**config.mk**
```make
export PLATFORM = ihp-sg13g2
export DESIGN_NAME = fxp_seq_mul
export DESIGN_NICKNAME = d
export VERILOG_FILES = /design/src/rtl/fxp_seq_mul.sv
export SDC_FILE = /design/constraint.sdc
export NUM_CORES = 1
export LEC_CHECK = 0
export BUFFER_PORTS_ARGS = -buffer_cell sg13g2_buf_2
export CAP_MARGIN = 40
export CELL_PAD_IN_SITES_DETAIL_PLACEMENT = 0
export CELL_PAD_IN_SITES_GLOBAL_PLACEMENT = 1
export CORE_MARGIN = 17
export CORE_UTILIZATION = 44
export CTS_CLUSTER_DIAMETER = 30
export DETAILED_ROUTE_END_ITERATION = 8
export PLACE_DENSITY_LB_ADDON = 0.12
export SLEW_MARGIN = 5
export SYNTH_ARGS = -nofsm -noshare
export SYNTH_HDL_FRONTEND = slang
export SYNTH_SLANG_ARGS = --single-unit
export TNS_END_PERCENT = 1
```
**constraint.sdc**
```tcl
create_clock -name clk -period 3.34 [get_ports clk]
set_input_delay 0 -clock clk [delete_from_list [all_inputs] [get_ports clk]]
set_output_delay 0 -clock clk [all_outputs]
set_load 0.01 [all_outputs]
```
**src/rtl/fxp_seq_mul.sv**
```systemverilog
// fxp_seq_mul: radix-2 shift-and-add multiplier for unsigned Q2.(WIDTH-2).
// One operation in flight; valid/ready on both sides; product saturates on overflow.
module fxp_seq_mul #(
    parameter int WIDTH = 29
) (
    input  logic             clk,
    input  logic             reset,
    input  logic             in_valid,
    output logic             in_ready,
    input  logic [WIDTH-1:0] a,
    input  logic [WIDTH-1:0] b,
    output logic             out_valid,
    input  logic             out_ready,
    output logic [WIDTH-1:0] product,
    output logic             ovf
);

    localparam int PW = 2 * WIDTH;
    localparam int CW = $clog2(WIDTH);

    typedef enum logic [1:0] {
        IDLE = 2'd0,
        RUN  = 2'd1,
        DONE = 2'd2
    } state_t;

    state_t           state;
    state_t           state_nxt;
    logic [PW-1:0]    a_reg;
    logic [PW-1:0]    acc;
    logic [PW-1:0]    acc_nxt;
    logic [WIDTH-1:0] b_reg;
    logic [WIDTH-1:0] prod_nxt;
    logic [CW-1:0]    cnt;
    logic             last;
    logic             ovf_nxt;

    assign last = (cnt == CW'(WIDTH - 1));

    // Accumulator after this iteration's conditional add, and the
    // saturated Q2 result that would be formed from it.
    always_comb begin
        acc_nxt  = acc + (b_reg[0] ? a_reg : '0);
        ovf_nxt  = |acc_nxt[PW-1:PW-2];
        prod_nxt = ovf_nxt ? '1 : acc_nxt[PW-3:WIDTH-2];
    end

    // State register.
    always_ff @(posedge clk or posedge reset) begin
        if (reset) begin
            state <= IDLE;
        end else begin
            state <= state_nxt;
        end
    end

    // Next-state logic and handshake outputs.
    always_comb begin
        state_nxt = state;
        in_ready  = 1'b0;
        out_valid = 1'b0;
        unique case (state)
            IDLE: begin
                in_ready = 1'b1;
                if (in_valid) begin
                    state_nxt = RUN;
                end
            end
            RUN: begin
                if (last) begin
                    state_nxt = DONE;
                end
            end
            DONE: begin
                out_valid = 1'b1;
                if (out_ready) begin
                    state_nxt = IDLE;
                end
            end
            default: begin
                state_nxt = IDLE;
            end
        endcase
    end

    // Operand capture, shift-and-add iterations and result registration.
    always_ff @(posedge clk or posedge reset) begin
        if (reset) begin
            a_reg   <= '0;
            b_reg   <= '0;
            acc     <= '0;
            cnt     <= '0;
            product <= '0;
            ovf     <= 1'b0;
        end else begin
            unique case (state)
                IDLE: begin
                    if (in_valid) begin
                        a_reg <= {{WIDTH{1'b0}}, a};
                        b_reg <= b;
                        acc   <= '0;
                        cnt   <= '0;
                    end
                end
                RUN: begin
                    acc   <= acc_nxt;
                    a_reg <= a_reg << 1;
                    b_reg <= b_reg >> 1;
                    cnt   <= cnt + CW'(1);
                    if (last) begin
                        product <= prod_nxt;
                        ovf     <= ovf_nxt;
                    end
                end
                default: begin
                end
            endcase
        end
    end

endmodule

```
==> flow_summary_export.csv, run 1 <==
group,metric,value,unit
placement,routabilityCongestion,0.502,
timing,final.setup.tns,0,ps
yosys,avgSynthCellArea,12.9,sq um
flow_run,cap_violations,0,
timing,period_share,88.3,%
timing,rsz0062_at_grt,"false",
placement,dp_hpwl,44.5,mm
placement,pre_cts_ws,357,ps
finish,fin_cells,2253,
finish,fin_util,49.3,%
finish,diodes,0,
route,vias,14200,
clock_network,cts-root-buf,"buf_8",
route,dr_wl_metal3,27.0,mm
die,die_x,279,um
yosys,synthCells,2057,
outcome,violations,"fanout limit",
route,drt_iter0_markers,676,
placement,io_buffers,93,
worst_setup_path,cp.required,3590,ps
finish,multiInputGateArea,0.0144,sq mm
route,drt-metal2-wl,29.0,mm
finish,fin_area,0.0292,sq mm
grt,grt_pass1_vias,14600,
worst_setup_path,timing.rr.end,"product[6]",
finish,fillers,3631,
power,power,11.7,mW
die,taps,0,
timing,finalSetupViolCount,0,
worst_setup_path,critPathCapture,"product[6]",
timing,slew_viol_final,0,
worst_setup_path,r2r_cells,16,
yosys,syn_nets,2119,
grt,grt_max_degree,17,
clock_network,cts_made_buffers,49,
worst_setup_path,critPathLaunch,"b_reg[0]",
yosys,synthTopCellsByArea,"dfrbpq_1 (34%), o21ai_1 (9.9%), nand2_1 (6.8%), a22oi_1 (5.0%), a21oi_1 (4.8%)",
yosys,yosys.area.top_type,"dfrbpq_1",
finish,seq_area,0.00892,sq mm
power,leakage,2010,nW
yosys,synthDistinctLibCells,36,
clock_network,cts-resized-gates,0,
yosys,synth-seq-cells,182,
clock_network,cts_setup_buffers,0,
die,num_io_pins,94,
worst_setup_path,worstPathMaxFanout,8,
worst_setup_path,critPathArrivalTime,3200,ps
die,die_h,279,um
timing,maxSlewHeadroom,75.5,%
worst_setup_path,start_kind,"register",
worst_setup_path,timing.rr.start,"b_reg[0]",
finish,layout-drive-gt1-share,7.06,%
clock_network,cts_tree,"done",
placement,placedCellCount,2131,
worst_setup_path,critical_path_class,"register to register",
placement,place_area,0.0266,sq mm
timing,fin_worst_skew,13.5,ps
power,vdd_drop_max,0.0332,V
timing,max_freq,339,MHz
finish,final_nets,2307,
grt,antenna_found_initial,0,
route,wl_metal4,1.09,mm
die,rows,64,
finish,syn_to_final_growth,10.4,%
timing,hold-worst-slack,151,ps
yosys,syn_area,0.0265,sq mm
timing,layout_min_cycle_time,2950,ps
timing,drv_fanout,1,
die,dieArea,0.0780,sq mm
power,power_density,402,mW/mm^2
clock_network,ctsLongestPathBuffers,3,
clock_network,cts.clk_slew.worst_paths,30,ps
route,post_drt_wl_per_cell,25.3,um
yosys,ys_seq_area_share,33.7,%
route,drc_errors,0,
worst_setup_path,r2r_setup_slack,390,ps
route,drt-vias-per-instance,6.31,
timing,tightest_slew,614,ps
clock_network,clock_latency,390,ps
grt,grt_first_pass_wirelength,91.7,mm
timing,worst_slack,391,ps
outcome,status,"finished with violations",
timing,hold_violations,0,
die,core,0.0592,sq mm
clock_network,clock-sinks,182,
route,routed_wl,57.1,mm
min_path,hp-start,"in_valid",
die,start_util,44.7,%
clock_network,htreeDepth,5,
route,first_pass_iters,5,
yosys,synth_top_area_share,33.7,%
grt,overflow,0,
yosys,yosysWarnings,1,
clock_network,cts-hold-fix-buffers,63,
route,ant_nets,0,
min_path,hp-class,"input port to register",
worst_setup_path,endpoint_kind,"register",
grt,grt_usage,9.65,%
-- power by group --
part           switching, mW  internal, mW
registers              0.623          4.24
logic                   2.80          1.91
clock network          0.729          1.43
-- per-layer routing --
| layer | vias to the layer above | global-route usage (%) | share of wire (%) |
|---|---|---|---|
| Metal1 | 7495 | - | - |
| Metal2 | 6526 | 22.3 | 51 |
| Metal3 | 189 | 16.7 | 47 |
| Metal4 | 0 | 0.0220 | 1.9 |
| Metal5 | - | 0 | 0 |
-- area by class of cell --
type / instances / area share, %
multi-input combinational: 1487 / 49.3
sequential: 182 / 30.5
timing repair buffer: 395 / 12.4
clock buffer: 49 / 5.15
inverter: 130 / 2.43
clock inverter: 10 / 0.186
-- worst min path at each step --
stage | slack, ps | depth (start not counted) | end
after floorplan | 100 | 2 | a_reg[0]
after global placement | 180 | 3 | a_reg[0]
after detailed placement | 180 | 3 | a_reg[0]
after CTS | 130 | 4 | a_reg[0]
after global routing | 150 | 4 | state[1]
final | 150 | 5 | a_reg[11]
-- kinds of logic after synthesis --
logic type / Yosys count / synth area share (%)
DFF: 182 / 33.7
buffers and inverters: 388 / 11.9
xor gates and xnor gates: 104 / 5.71
muxes: 15 / 1.03
and+or+nand+nor: 748 / 24.4
AOI/OAI and AO/OA: 620 / 23.3
-- worst max-delay path, stage by stage, from the launching register on --
cell and delay [ps]:
dfrbpq_1 260, buf_2 170, buf_1 180, buf_1 230, buf_1 210, buf_1 170
buf_1 180, a21oi_1 140, nor2_1 100, nand2_1 100, o21ai_1 140, nand3_1 180
and3_1 130, nor3_2 180, nor2_2 190, buf_2 170, a22oi_1 90
-- synth_stat cells (all sizes together) --
cell    number
and2        78
nand4       20
a22oi      121
or4          6
nor2       113
or2         21
o21ai      288
and4        15
a21oi      141
nand3       73
nand3b       9
nand2b      28
nor4        18
buf        258
xnor2       58
nor3        31
nor2b       64
or3          2
a21o        37
inv        130
dfrbpq     182
a221oi      33
mux2        15
nand2      250
xor2        46
and3        20
-- placed cells by master, fill, tap and decap left out, types with 37 or more instances in the layout --
cell,n
nor2_1,112
nand3_1,73
inv_1,139
o21ai_1,288
a21oi_1,139
a21o_1,37
xor2_1,46
and2_1,78
buf_1,230
a22oi_1,121
nor2b_1,63
buf_2,102
xnor2_1,58
nand2_1,249
dfrbpq_1,182
dlygate4sd3_1,63
Power figures use the tool's default switching activity.
==> inputs of run 2 (changes only) <==
--- a/config.mk
+++ b/config.mk
@@ -13,7 +13,7 @@
 export CORE_UTILIZATION = 44
 export CTS_CLUSTER_DIAMETER = 30
 export DETAILED_ROUTE_END_ITERATION = 8
-export PLACE_DENSITY_LB_ADDON = 0.12
+export PLACE_DENSITY_LB_ADDON = 0.05
 export SLEW_MARGIN = 5
 export SYNTH_ARGS = -nofsm -noshare
 export SYNTH_HDL_FRONTEND = slang
==> run 2 against run 1 <==
The run still ends with fanout limit unresolved. Register-to-register slack worse by 40 ps. Count of clock-buffer cells in the layout stayed put. Fmax is 1.4% lower. Non-clock buffer count is 2 lower. Flip-flop and latch count stayed put. Critical path depth is 1 lower. Hold slack worse by 64 ps. Critical path type unchanged.
==> flow_summary_export.csv, run 2 (same netlist as run 1, synthesis figures left out) <==
group,metric,value,unit
die,start_util,44.7,%
clock_network,ctsLongestPathBuffers,3,
power,power_density,402,mW/mm^2
clock_network,cts-resized-gates,0,
route,drt-metal2-wl,29.0,mm
timing,maxSlewHeadroom,70.5,%
die,rows,64,
grt,grt_max_degree,17,
finish,final_common_cell,"o21ai_1",
clock_network,cts.clk_slew.worst_paths,30,ps
route,first_pass_iters,5,
route,post_drt_wl_per_cell,25.8,um
clock_network,clock-sinks,182,
clock_network,cts-root-buf,"buf_8",
timing,worst_slack,350,ps
placement,io_buffers,93,
route,routed_wl,58.0,mm
timing,final.setup.tns,0,ps
finish,final_cell_mix,"o21ai_1 (288), nand2_1 (249), buf_1 (231)",
placement,dp_hpwl,45.4,mm
worst_setup_path,start_kind,"register",
worst_setup_path,r2r_setup_slack,350,ps
grt,grt_first_pass_wirelength,91.9,mm
grt,gr-usage-metal2,22.6,%
route,ant_nets,0,
route,dr_wl_metal3,27.9,mm
power,vdd_drop_max,0.0150,V
timing,layout_min_cycle_time,2990,ps
grt,metal3_usage,16.9,%
die,die_h,279,um
die,dieArea,0.0780,sq mm
finish,fin_util,49.3,%
finish,syn_to_final_growth,10.3,%
worst_setup_path,cp.required,3590,ps
timing,period_share,89.5,%
die,taps,0,
die,num_io_pins,94,
route,drt_iter0_markers,759,
timing,hold_violations,0,
worst_setup_path,endpoint_kind,"register",
die,die_x,279,um
power,leakage,2010,nW
placement,pre_cts_ws,354,ps
route,drc_errors,0,
outcome,status,"finished with violations",
clock_network,cts_tree,"done",
route,vias,14300,
grt,antenna_found_initial,0,
placement,routabilityCongestion,0.483,
timing,fin_worst_skew,10.3,ps
worst_setup_path,worstPathMaxFanout,8,
worst_setup_path,critical_path_class,"register to register",
grt,grt_usage,9.76,%
flow_run,cap_violations,0,
finish,diodes,0,
clock_network,cts_made_buffers,49,
grt,grt_pass1_vias,14400,
grt,overflow,0,
timing,drv_fanout,1,
outcome,violations,"fanout limit",
route,drt-vias-per-instance,6.34,
timing,finalSetupViolCount,0,
timing,max_freq,334,MHz
clock_network,htreeDepth,5,
finish,layout-drive-gt1-share,6.97,%
finish,final_nets,2305,
route,wl_metal4,1.16,mm
die,core,0.0592,sq mm
grt,grt.busiest_layer,"Metal2",
min_path,hp-class,"input port to register",
grt,use_metal4,0.0551,%
worst_setup_path,critPathArrivalTime,3240,ps
timing,slew_viol_final,0,
clock_network,clock_latency,390,ps
power,power,11.7,mW
timing,tightest_slew,740,ps
timing,rsz0062_at_grt,"false",
[run 2: report_power, final]
group	switching (mW)	internal, mW
logic	2.80	1.91
clock network	0.734	1.43
registers	0.606	4.24
total	4.14	7.58
[run 2: layout make-up]
class	instances	area [sq um]
clock inverters	10	54.4
clock buffers	49	1500
fillers	3646	30000
multi-input cells	1487	14400
flip-flops and latches	182	8920
inverters	130	709
repair buffers	393	3600
[run 2: final timing paths]
path | start | endpoint | cells after the start
max | b_reg[0] | product[0] | 15
min | in_valid | a_reg[5] | 5
min in group asynchronous | reset | b_reg[16] | 3
max in group asynchronous | reset | acc[39] | 6
min reg2reg | b_reg[18] | b_reg[18] | 2
max reg2reg | b_reg[0] | product[0] | 15
[run 2: repair_timing]
item | CTS | global route
hold buffers | 62 | 0
hold endpoints to repair | 59 | 0
setup buffers | 0 | 0
[run 2: critical path, stage by stage, from the launching register on]
cell and delay (ps):
dfrbpq_1 270, buf_2 170, buf_1 190, buf_2 180, buf_1 190, buf_1 190, o21ai_1 80, a221oi_1 280
nand2b_1 120, a21o_1 140, and4_1 110, o21ai_1 110, xnor2_1 190, nor2_2 290, buf_1 250, a22oi_1 90
[run 2: through the flow]
step | hold slack, ps | instances | area [sq um]
after global routing | 112 | 2251 | 29200
final | 87.4 | 2251 | 29200
after global placement | 173 | 2130 | 26600
after floorplan | 98.8 | 2057 | 26500
after CTS | 46.7 | 2251 | 29200
after detailed placement | 173 | 2130 | 26600
[run 2: layer usage]
layer,vias to the layer above,part of all wire (%)
Metal1,7477,-
Metal2,6572,50
Metal3,213,48
Metal4,2,2.0
Metal5,-,0.0034
==> inputs of run 3 (changes only) <==
--- a/config.mk
+++ b/config.mk
@@ -5,12 +5,13 @@
 export SDC_FILE = /design/constraint.sdc
 export NUM_CORES = 1
 export LEC_CHECK = 0
+export ABC_AREA = 1
 export BUFFER_PORTS_ARGS = -buffer_cell sg13g2_buf_2
 export CAP_MARGIN = 40
 export CELL_PAD_IN_SITES_DETAIL_PLACEMENT = 0
 export CELL_PAD_IN_SITES_GLOBAL_PLACEMENT = 1
 export CORE_MARGIN = 17
-export CORE_UTILIZATION = 44
+export CORE_UTILIZATION = 42
 export CTS_CLUSTER_DIAMETER = 30
 export DETAILED_ROUTE_END_ITERATION = 8
 export PLACE_DENSITY_LB_ADDON = 0.05
==> run 3 against run 2 <==
The flow still finishes with violations (fanout limit). Wire length fell by 32%. Combinational power rose by 3%. Via count fell by 30%. Register-to-register slack barely moved. Fmax fell by 0.33%. Global-route usage fell by 1.2 points. Sequential share of layout area rose by 7.2 points. Critical endpoint is now product[27]. Largest cell class unchanged.
==> flow_summary_export.csv, run 3 <==
group,metric,value,unit
timing,final.setup.tns,0,ps
yosys,synthCells,1486,
power,power_density,506,mW/mm^2
worst_setup_path,critical_path_class,"register to register",
clock_network,clock_latency,380,ps
yosys,avgSynthCellArea,13.3,sq um
finish,multiInputGateArea,0.00899,sq mm
grt,grt_max_degree,17,
grt,overflow,0,
yosys,synthDistinctLibCells,30,
yosys,ys_seq_area_share,45.1,%
yosys,syn_area,0.0197,sq mm
die,dieArea,0.0629,sq mm
timing,hold-worst-slack,171,ps
timing,fin_worst_skew,10.8,ps
finish,final_cell_mix,"inv_1 (247), a21oi_1 (185), dfrbpq_1 (181)",
yosys,synthTopCellsByArea,"dfrbpq_1 (45%), a21oi_1 (8.5%), o21ai_1 (7.8%), inv_1 (6.5%), nor2_1 (6.5%)",
finish,fin_util,51.5,%
finish,diodes,0,
finish,final_common_cell,"inv_1",
power,leakage,1520,nW
grt,antenna_found_initial,0,
clock_network,cts.clk_slew.worst_paths,30,ps
placement,place_area,0.0209,sq mm
power,vdd_drop_max,0.0146,V
grt,grt_usage,8.55,%
worst_setup_path,cp_slowest_stage_delay,220,ps
yosys,syn_nets,1548,
timing,maxSlewHeadroom,88.3,%
flow_run,cap_violations,0,
yosys,yosys.area.top_type,"dfrbpq_1",
clock_network,ctsLongestPathBuffers,3,
timing,period_share,89.8,%
route,vias,9978,
placement,io_buffers,93,
yosys,ys_dominant_reg_cell,"dfrbpq_1",
finish,syn_to_final_growth,19.5,%
min_path,hp-class,"input port to register",
die,num_io_pins,94,
worst_setup_path,endpoint_kind,"register",
timing,tightest_slew,294,ps
route,ant_nets,0,
timing,hold_violations,0,
min_path,hold-path-cell-count,4,
clock_network,clock-sinks,182,
timing,max_freq,333,MHz
worst_setup_path,timing.rr.start,"b_reg[0]",
die,die_h,251,um
worst_setup_path,r2r_setup_slack,340,ps
timing,rsz0062_at_grt,"true",
min_path,min_to,"b_reg[28]",
worst_setup_path,cp.required,3590,ps
yosys,synth_top_area_share,45.1,%
timing,drv_fanout,1,
die,start_util,43.1,%
route,drt-vias-per-instance,5.66,
grt,grt_first_pass_wirelength,65.1,mm
clock_network,cts_made_buffers,49,
finish,final_nets,1817,
min_path,hp-start,"b[28]",
finish,fillers,2740,
worst_setup_path,r2r_cells,35,
die,core,0.0458,sq mm
outcome,violations,"fanout limit",
yosys,synth_common_cells,"inv_1 (237), a21oi_1 (185), dfrbpq_1 (182), nor2_1 (177), o21ai_1 (170)",
timing,layout_min_cycle_time,3000,ps
clock_network,htreeDepth,5,
worst_setup_path,critPathArrivalTime,3250,ps
outcome,status,"finished with violations",
route,drc_errors,0,
yosys,yosysWarnings,1,
placement,routabilityCongestion,0.504,
clock_network,cts-root-buf,"buf_8",
worst_setup_path,start_kind,"register",
route,post_drt_wl_per_cell,22.5,um
placement,dp_hpwl,31.1,mm
route,drt_iter0_markers,396,
finish,seq_area,0.00892,sq mm
timing,finalSetupViolCount,0,
die,taps,0,
power,power,11.9,mW
yosys,synth.most_common_cell,"inv_1",
timing,slew_viol_final,0,
die,rows,56,
clock_network,cts_tree,"done",
finish,fin_area,0.0236,sq mm
worst_setup_path,worstPathMaxFanout,8,
grt,grt_pass1_vias,10600,
finish,layout-drive-gt1-share,12.8,%
worst_setup_path,slowest_stage,"dfrbpq_2",
die,die_x,251,um
worst_setup_path,timing.rr.end,"product[27]",
yosys,synth-seq-cells,182,
worst_setup_path,crit_path_frequent_cell,"nand2_2",
route,routed_wl,39.7,mm
route,first_pass_iters,4,
run 3: changes by cell type in the layout (fill, tap and decap cells not counted), sizes merged, moves of 42 or more:
| cell | delta |
|---|---|
| nor2b | -56 |
| o21ai | -118 |
| nand2 | -42 |
| a22oi | -119 |
| xor2 | -44 |
| a21oi | +73 |
| and2 | -56 |
| buf | -110 |
| inv | +108 |
| nor2 | +65 |
run 3: power breakdown:
group	internal [mW]	switching, mW
Clock	1.43	0.733
Combinational	1.79	3.08
Sequential	4.53	0.378
run 3: how the worst max path moves through the flow:
stage                     slack (ps)  depth (start not counted)      from     endpoint
after floorplan                   40                          1     reset     a_reg[0]
after global placement           120                         37  b_reg[0]  product[15]
after detailed placement          30                         38  b_reg[0]   product[9]
after CTS                         20                         38  b_reg[0]  product[17]
after global routing             -30                         39  b_reg[0]  product[18]
final                            340                         35  b_reg[0]  product[27]
run 3: metrics by stage:
step,setup WS (ps),cells
floorplan,42.0,1486
CTS,18.8,1756
finish,340,1763
global route,-25.7,1763
detailed placement,26.0,1636
global placement,116,1636
run 3: worst max-delay path, delay by kind of cell, from the launching register on:
family / cells / cell delay [ps]
buffers and inverters: 2 / 250
flip-flops: 1 / 220
AO/OA/AOI/OAI: 2 / 160
AND/OR/NAND/NOR: 31 / 2250
run 3: kinds of logic (layout without fill, tap and decap cells):
family,Yosys count,after routing,synth area share [%]
AO/OA/AOI/OAI,394,394,19.1
XOR/XNOR,34,34,2.50
buffers and inverters,302,579,9.37
flip-flops,182,182,45.1
AND/OR/NAND/NOR,574,574,23.9
run 3: routing by layer:
layer	up-vias	wire (um)	global-route usage [%]
Metal1	5454	-	-
Metal2	4440	21000	20.3
Metal3	84	18200	14.4
Metal4	0	497	0
Metal5	-	0	0
run 3: timing repair:
item,CTS,global route
setup endpoints to repair,0,33
endpoints found under the hold margin,63,0
setup buffers,0,7
hold buffers,61,0
resized for setup,0,5
run 3: area by class of cell:
type	count	area share (%)
Sequential cell	182	37.8
Inverter	238	5.50
Clock inverter	10	0.231
Multi-Input combinational cell	1002	38.1
Timing Repair Buffer	282	12.0
Clock buffer	49	6.38
